--- src/rtl/serial_adder_sub.sv ---
// Multi-cycle adder/subtractor: DIGIT bits per clock through a ripple slice with a registered carry.
// Results (sum, carry/borrow, signed overflow, zero) are published only when DONE is entered.

module serial_adder_sub_slice #(
    parameter int DIGIT = 1
) (
    input  logic [DIGIT-1:0] i_a,
    input  logic [DIGIT-1:0] i_b,
    input  logic             i_c,
    output logic [DIGIT-1:0] o_s,
    output logic             o_c
);
    logic [DIGIT:0] w_full;

    assign w_full = {1'b0, i_a} + {1'b0, i_b} + {{DIGIT{1'b0}}, i_c};
    assign o_s    = w_full[DIGIT-1:0];
    assign o_c    = w_full[DIGIT];
endmodule

module serial_adder_sub #(
    parameter int WIDTH = 8,
    parameter int DIGIT = 1
) (
    input  logic             clk,
    input  logic             rst,
    input  logic             start,
    input  logic             sub,
    input  logic [WIDTH-1:0] a,
    input  logic [WIDTH-1:0] b,
    input  logic             cin,
    output logic             busy,
    output logic             done,
    output logic [WIDTH-1:0] sum,
    output logic             cout,
    output logic             ovf,
    output logic             zero
);
    localparam int N  = WIDTH / DIGIT;
    localparam int CW = (N > 1) ? $clog2(N) : 1;

    // FIN is the settle cycle between the last digit and publishing the result.
    typedef enum logic [1:0] {S_IDLE, S_RUN, S_FIN, S_DONE} state_t;

    state_t           r_state, w_next;
    logic [WIDTH-1:0] r_a, r_b, r_res;
    logic [WIDTH-1:0] w_res_next;
    logic [CW-1:0]    r_cnt;
    logic             r_carry, r_amsb, r_bmsb;
    logic             w_accept, w_last;
    logic [DIGIT-1:0] w_s;
    logic             w_c;

    assign w_accept = start && (r_state == S_IDLE || r_state == S_DONE);
    assign w_last   = (r_cnt == CW'(N - 1));
    assign busy     = (r_state == S_RUN);
    assign done     = (r_state == S_DONE);

    serial_adder_sub_slice #(.DIGIT(DIGIT)) u_slice (
        .i_a (r_a[DIGIT-1:0]),
        .i_b (r_b[DIGIT-1:0]),
        .i_c (r_carry),
        .o_s (w_s),
        .o_c (w_c)
    );

    // New digit enters the result register from the MSB end.
    generate
        if (DIGIT == WIDTH) begin : g_full
            assign w_res_next = w_s;
        end else begin : g_part
            assign w_res_next = {w_s, r_res[WIDTH-1:DIGIT]};
        end
    endgenerate

    always_ff @(posedge clk or posedge rst) begin
        if (rst) r_state <= S_IDLE;
        else     r_state <= w_next;
    end

    always_comb begin
        w_next = r_state;
        case (r_state)
            S_IDLE:  if (start) w_next = S_RUN;
            S_RUN:   if (w_last) w_next = S_FIN;
            S_FIN:   w_next = S_DONE;
            S_DONE:  w_next = start ? S_RUN : S_IDLE;
            default: w_next = S_IDLE;
        endcase
    end

    always_ff @(posedge clk or posedge rst) begin
        if (rst) begin
            r_a     <= '0;
            r_b     <= '0;
            r_res   <= '0;
            r_cnt   <= '0;
            r_carry <= 1'b0;
            r_amsb  <= 1'b0;
            r_bmsb  <= 1'b0;
            sum     <= '0;
            cout    <= 1'b0;
            ovf     <= 1'b0;
            zero    <= 1'b0;
        end else if (w_accept) begin
            // Subtraction is a + ~b + 1; cin is ignored in that mode.
            r_a     <= a;
            r_b     <= sub ? ~b : b;
            r_carry <= sub ? 1'b1 : cin;
            r_cnt   <= '0;
            r_amsb  <= a[WIDTH-1];
            r_bmsb  <= sub ? ~b[WIDTH-1] : b[WIDTH-1];
        end else if (r_state == S_RUN) begin
            r_a     <= r_a >> DIGIT;
            r_b     <= r_b >> DIGIT;
            r_carry <= w_c;
            r_res   <= w_res_next;
            r_cnt   <= r_cnt + CW'(1);
        end else if (r_state == S_FIN) begin
            sum     <= r_res;
            cout    <= r_carry;
            ovf     <= (r_amsb == r_bmsb) && (r_res[WIDTH-1] != r_amsb);
            zero    <= (r_res == '0);
        end
    end
endmodule

--- config.mk ---
export PLATFORM = asap7
export DESIGN_NAME = serial_adder_sub
export DESIGN_NICKNAME = d
export VERILOG_FILES = /design/src/rtl/serial_adder_sub.sv
export SDC_FILE = /design/constraint.sdc
export NUM_CORES = 1
export LEC_CHECK = 0
export ABC_AREA = 1
export ABC_CLOCK_PERIOD_IN_PS = 375
export BUFFER_PORTS_ARGS = -buffer_cell BUFx4_ASAP7_75t_R
export CORE_MARGIN = 1
export CORE_UTILIZATION = 53
export CORNER = WC
export DETAILED_ROUTE_END_ITERATION = 10
export MAX_ROUTING_LAYER = M5
export PLACE_DENSITY = 0.8
export SYNTH_ARGS = -nofsm -noshare
export SYNTH_HDL_FRONTEND = slang
export SYNTH_HIERARCHICAL = 1
export SYNTH_MINIMUM_KEEP_SIZE = 0
export SYNTH_SLANG_ARGS = --single-unit
--- constraint.sdc ---
# times in ps, capacitances in fF
create_clock -name clk -period 375 [get_ports clk]
set_input_delay 112.5 -clock clk [delete_from_list [all_inputs] [get_ports clk]]
set_output_delay 112.5 -clock clk [all_outputs]
set_load 5 [all_outputs]
==> results of run 1 <==
==> layout make-up <==
type,count,area (um^2),share of cell area [%]
clock buffer,8,0.977,2.10
inverter,39,1.98,4.27
multi-input combinational,144,16.5,35.5
sequential,43,16.3,35.1
tap,58,1.69,3.64
tie,43,1.88,4.05
timing repair buffer,71,7.13,15.3
==> flip-flops by register name, indices dropped and copies added, names as in the netlist <==
| name | count |
|---|---|
| cout | 1 |
| ovf | 1 |
| r_a | 8 |
| r_amsb | 1 |
| r_b | 8 |
| r_bmsb | 1 |
| r_carry | 1 |
| r_cnt | 3 |
| r_res | 8 |
| r_state | 2 |
| sum | 8 |
| zero | 1 |
==> layout by cell type (no fill, tap or decap), drive strengths merged, types with 2 or more instances in the layout <==
cell type / n
BUF: 79
DFFASRHQN: 43
TIEHI: 43
INV: 39
NAND2: 36
NOR2: 28
AOI21: 18
AO21: 17
OAI21: 15
XOR2: 9
NOR3: 9
OA21: 3
AND3: 3
OR2: 2
==> worst max-delay path by stage <==
stage                            from                  to  slack (ps)  cells after the start
2_1_floorplan  r_state[1]$_DFFE_PP0P_  r_b[4]$_DFFE_PP0P_         -35                      7
3_3_place_gp   r_state[0]$_DFFE_PP0P_  sum[3]$_DFFE_PP0P_         -24                      6
3_5_place_dp   r_state[0]$_DFFE_PP0P_  sum[3]$_DFFE_PP0P_         -33                      6
4_1_cts        r_state[1]$_DFFE_PP0P_                busy         -32                      4
5_1_grt        r_state[1]$_DFFE_PP0P_                busy         -43                      4
6_report       r_state[1]$_DFFE_PP0P_                busy         -28                      4
==> power by group through the flow <==
stage | Sequential [uW] | Clock [uW] | Combinational [uW]
finish | 197 | 70.5 | 332
global route | 199 | 74.5 | 349
CTS | 197 | 71.1 | 299
detailed placement | 201 | 0 | 284
global placement | 199 | 0 | 280
floorplan | 196 | 0 | 235
==> layer usage <==
layer	GRT usage, %	vias to the layer above	wire length [um]
M1	-	903	-
M2	15.2	1209	193
M3	16.4	108	322
M4	2.72	18	49
M5	2.11	0	12
M6	-	0	0
M7	-	-	0
==> synth_stat cells (2+ instances only) <==
library cell   n  area (um^2)
AO21x1        17         1.49
OAI21x1       15         1.75
NOR3x1         9         1.44
NOR2x1        27         2.36
BUFx2          3        0.219
INVx1         36         1.57
OR2x2          2        0.175
AND3x1         3        0.262
NAND2x1       27         2.36
NAND2x2        9         1.31
OA21x2         3        0.306
XOR2x2         9         1.44
INVx3          2        0.146
AOI21x1       18         2.10
DFFASRHQNx1   43         16.3
BUFx12f        3        0.787
BUFx3          2        0.175
==> logic make-up after synthesis <==
| group | count (synthesis) | synth area share, % |
|---|---|---|
| other | 1 | 0.125 |
| XOR/XNOR | 9 | 4.11 |
| AO/OA/AOI/OAI | 54 | 16.5 |
| AND/OR/NAND/NOR | 80 | 23.5 |
| buffers and inverters | 47 | 8.80 |
| flip-flops | 43 | 46.4 |
| adder cells (fa/ha/maj) | 1 | 0.581 |
==> worst register-to-register path, stage by stage, from the launching register on <==
cell and delay (ps):
DFFASRHQNx1 110, BUFx6f 43, INVx11 12, NOR2x2 13, BUFx3 29, BUFx6f 25
AOI21x1 44, BUFx6f 56, NAND2x2 21, NAND2x2 17
==> stage by stage <==
step | cells | worst slack (ps)
after floorplan | 277 | -35.5
final | 406 | -28.4
after global placement | 376 | -23.9
after CTS | 389 | -31.9
after global routing | 406 | -43.1
after detailed placement | 376 | -32.8
==> repair_timing <==
item	4_1_cts	5_1_grt
pin swaps	2	25
gates resized for setup	14	25
setup endpoints to repair	15	31
setup buffers	5	17
==> impl_results.md, run 1 <==
* Status: finished, violations left
* Failing checks: negative setup slack
* Internal portion of total power at 347 uW
* Most common cell type on the critical path: BUFx6f
* Total number of H-tree levels at 2
* Ratio of cells with drive above 1 in the final layout at 35.9%
* Proportion of register bits with asynchronous set or reset after synthesis at 100%
* Row count at 29
* Die Outline Area at a little over 100 um^2
* Maximum cell stage delay along the critical path at 110 ps
* Distinct cell type count after synthesis at 24
* First-pass GRT wire length at 978 um
* Vertical extent of the die at 10.1 um
* Power density cells at approximately 13000 mW/mm^2
* Final WL at 578 um
* Share of the clock period used by the worst path at 108%
* Switching part of the total at around two fifths
* Tightest Hold Check Type: in -> async
* Final setup skew at 7.69 ps
* Transition time at the pin with the least slew margin at 110 ps
* Portion of total power attributed to combinational logic at 55.4%
* Total DRC errors in the routed layout at 0
* Maximum fanout encountered on the critical timing path at 2
* Detailed-route via count at about 2200
* Total design power at 599 uW
* Average cell area after synthesis at 0.149 um^2
* Standard cell with the maximum stage delay on the critical path: DFFASRHQNx1
* Area grow syn2layout at 32.3%
* Startpoint class of the critical path: register
* Post-layout util at 73.3%
* Relative contribution of sequential cells to total power at between 30% and 40%
* Clock buffers created by TritonCTS at 5
* Die width at 10.1 um
* Final number of max-transition violations at 0
* Sequential fraction of the synthesis area at a little under half
* Area of all placed cells without fillers at between 40 and 50 um^2
* Relative slew margins at 65.6%
* Detail-routed net length per standard cell at 1.42 um
* Routability congestion estimate at between 0.5 and 0.6
* Post-place instance area at 42.3 um^2
* Setup Crit Path Kind: reg -> out
* Setup repair after global routing missed its margin: yes
* Capture instance of the worst register-to-register path: r_a[0]$_DFFE_PP0P_
* Post-synthesis cell count at about 240
* Setup ws final at -28.4 ps
* CTS Hold Bufs at 0
* TritonCTS clock tree: built
* Number of flip-flops and latches in the synthesized netlist at 43
* Switching component of the power at 251 uW
* Kind of cell with the highest combined delay on the critical path: flip-flops
* Library cell used as clock root buffer: BUFx2
* Clock insertion delay at the later pin of the skew report at 82 ps
* Setup_tns at -292 ps
* Count of input and output buffers at 33
* Number of sinks on the clock net at 43
* Detail-routed via count per cell at 5.51
* Vias in the first global route at 2188
* Max clock buf depth at 2
* Worst slack on hold paths at roughly 54 ps
* Max Clock Freq at about 2500 MHz
* Grt total ovfl at 0
* WP data required at 263 ps
* Critical path capture point type: output pin
* Summed instance area of the synthesized netlist at around 35 um^2
* Layout net count at 369
* Fraction of power consumed by the clock network at about an eighth
* Number of filler instances in the final layout at about 310
* Reg2reg setup slack at -21 ps
* Initial core utilization at 55.4%
* Yosys warning total at 33
* Inserted Diodes at 0
* Register clock-pin slew on the reported worst setup and hold paths at 59 ps
* Core area at 63.4 um^2
* Number of detailed-routing iterations run before antenna repair at 3
* Final number of hold-violating endpoints at 0
* Count of max-cap constraint violations at 0
* Total setup violations reported at the end of the flow at 21
* Worst path cell trace: BUFx6f > INVx11 > NOR2x2 > BUFx6f
* Post-route minimum period at slightly above 400 ps
* Depth of the worst register-to-register path at 9
* Number of primary I/O pins at 34
* Pin count of the biggest net entering global routing at 19
* Placed wire-length estimate after detailed placement at 451 um
* Final antenna-violating net count at 0
* Startpoint of the worst register-to-register path: r_state[1]$_DFFE_PP0P_
* Worst voltage drop across the vdd grid at 4090 uV
* Buffering stage count on the worst path with inverters included at 3
* Static Leak at 0.498 uW
* CP arrival at roughly 290 ps
* Dominant register cell in the synthesized netlist: DFFASRHQNx1
* Number of violations reported at the end of detailed-routing iteration 0 at 50
* Total GRT Usage at 9.79%
(Power assumes the default switching activity.)
==> run 2: changes to the inputs <==
CTS_BUF_LIST = BUFx16f_ASAP7_75t_R   (was not set)
==> run 2 against run 1 <==
  * The run now ends clean
  * Register-to-register slack gained 42 ps
  * Critical path type unchanged
  * Core utilization fell by 1.8 points
  * Routed wire length grew 2.1%
  * Via count decreased by 1.6%
  * Global-route usage is 0.22 points higher
  * Final area fell by 2.5%
  * Clock-buffer cell count shrank 3
  * First-iteration DRC count is 40% lower
==> impl_results.md, run 2 (synthesis results as in run 1) <==
* Depth of the worst register-to-register path at 6
* Startpoint class of the critical path: register
* Final number of max-transition violations at 0
* Layout net count at between 300 and 400
* Row count at 29
* Count of input and output buffers at 33
* Status: completed
* Placed wire-length estimate after detailed placement at around 450 um
* Static Leak at ~0.48 uW
* Worst slack on hold paths at 86.5 ps
* Share of the clock period used by the worst path at between 90 and 100%
* Number of violations reported at the end of detailed-routing iteration 0 at 30
* Die Outline Area at 103 um^2
* Number of logic stages on the critical path including buffering at 4
* Hold path startpoint: ovf$_DFFE_PP0P_
* CP arrival at about 260 ps
* Grt total ovfl at 0
* Post-layout util at 71.4%
* Final setup skew at 3.30 ps
* Standard cell with the maximum stage delay on the critical path: DFFASRHQNx1
* Buffering stage count on the worst path with inverters included at 3
* Initial core utilization at between 50% and 60%
* Detail-routed via count per cell at 5.54
* Worst voltage drop across the vdd grid at around 3600 uV
* Area grow syn2layout at 29.1%
* Number of primary I/O pins at 34
* Routability congestion estimate at 0.593
* First-pass GRT wire length at ~1000 um
* Setup Crit Path Kind: reg -> out
* Kind of cell with the highest combined delay on the critical path: flip-flops
* Final antenna-violating net count at 0
* Startpoint of the worst register-to-register path: r_state[1]$_DFFE_PP0P_
* Critical path capture point type: output pin
* Max clock buf depth at 2
* Total GRT Usage at 10.0%
* Count of max-cap constraint violations at 0
* Detailed-route via count at roughly 2200
* Relative slew margins at 65.6%
* WP data required at 263 ps
* Total number of H-tree levels at 2
* Register clock-pin slew on the reported worst setup and hold paths at 15 ps
* Final instance count without filler cells at 398
* Detail-routed net length per standard cell at 1.48 um
* Tightest Hold Check Type: reg -> reg
* Clock insertion delay at the later pin of the skew report at 56 ps
* Maximum cell stage delay along the critical path at 96 ps
* Number of sinks on the clock net at 43
* Worst path cell trace: BUFx6f > INVx11 > NOR2x2 > BUFx6f
* Vias in the first global route at 2177
* Inserted Diodes at 0
* Final WL at a little under 600 um
* Transition time at the pin with the least slew margin at 110 ps
* Vertical extent of the die at 10.1 um
* TritonCTS clock tree: built
* Power density cells at 13500 mW/mm^2
* Launch point of the critical path: r_state[1]$_DFFE_PP0P_
* Pin count of the biggest net entering global routing at 19
* Post-placement cell count at 376
* Setup_tns at 0 ps
* Core area at between 60 and 70 um^2
* Setup repair after global routing missed its margin: yes
* Ratio of cells with drive above 1 in the final layout at between 30% and 40%
* Final number of hold-violating endpoints at 0
* Clock buffers created by TritonCTS at 5
* Number of detailed-routing iterations run before antenna repair at 3
* Number of stages on the worst hold path at 1
* Total DRC errors in the routed layout at 0
* Total design power at 613 uW
* Most common cell type on the critical path: BUFx6f
* Die width at 10.1 um
* Library cell used as clock root buffer: BUFx16f
* Max Clock Freq at about 2700 MHz
* Total setup violations reported at the end of the flow at 0
* Maximum fanout encountered on the critical timing path at 6
* Number of filler instances in the final layout at between 300 and 400
* Leading cell types in the layout, fill and taps excluded: DFFASRHQNx1, TIEHIx1, INVx1
* Post-route minimum period at 374 ps
==> run 2: cell count changes in the layout (fill, tap and decap cells not counted), sizes merged <==
cell and change:
INV +3, BUF -11
==> run 2: final timing paths <==
path,end,slack [ps]
min reg2reg,ovf$_DFFE_PP0P_,87
max reg2reg,r_carry$_DFFE_PP0P_,22
max,busy,1
min in group asynchronous,sum[7]$_DFFE_PP0P_,94
min,ovf$_DFFE_PP0P_,87
max in group asynchronous,r_res[0]$_DFFE_PP0P_,179
==> run 2: stage by stage <==
step / cell area [um^2] / setup WS (ps)
2_1_floorplan: 37.0 / -35.5
3_3_place_gp: 42.3 / -23.9
3_5_place_dp: 42.3 / -32.8
4_1_cts: 44.3 / -1.70
5_1_grt: 45.3 / -6.10
6_report: 45.3 / 1.44
==> run 2: report_power, final <==
part	switching [uW]	internal [uW]
sequential	35.1	164
combinational	171	129
clock	40.3	73.4
==> run 2: routing by layer <==
metal / GRT usage, % / wire length, um / up-vias
M3: 16.7 / 332 / 97
M1: - / - / 887
M6: - / 0 / 0
M5: 2.11 / 14 / 0
M2: 15.7 / 192 / 1198
M4: 2.72 / 51 / 21
M7: - / 0 / -
==> run 2: area by class of cell <==
cell class              instances  area (um^2)  share of cell area, %
inverters                      39         1.94                   4.28
clock buffers                   5         1.60                   3.54
well taps                      58         1.69                   3.73
tie cells                      43         1.88                   4.15
repair buffers                 63         5.99                   13.2
flip-flops and latches         43         16.3                   36.0
multi-input cells             144         15.7                   34.7
clock inverters                 3        0.175                  0.386
==> run 2: repair_timing <==
item | in CTS | in global routing
pin swaps | 0 | 1
resized for setup | 5 | 2
hold buffers | 0 | 0
setup buffers | 2 | 12
gates cloned | 0 | 0
setup endpoints to repair | 6 | 7
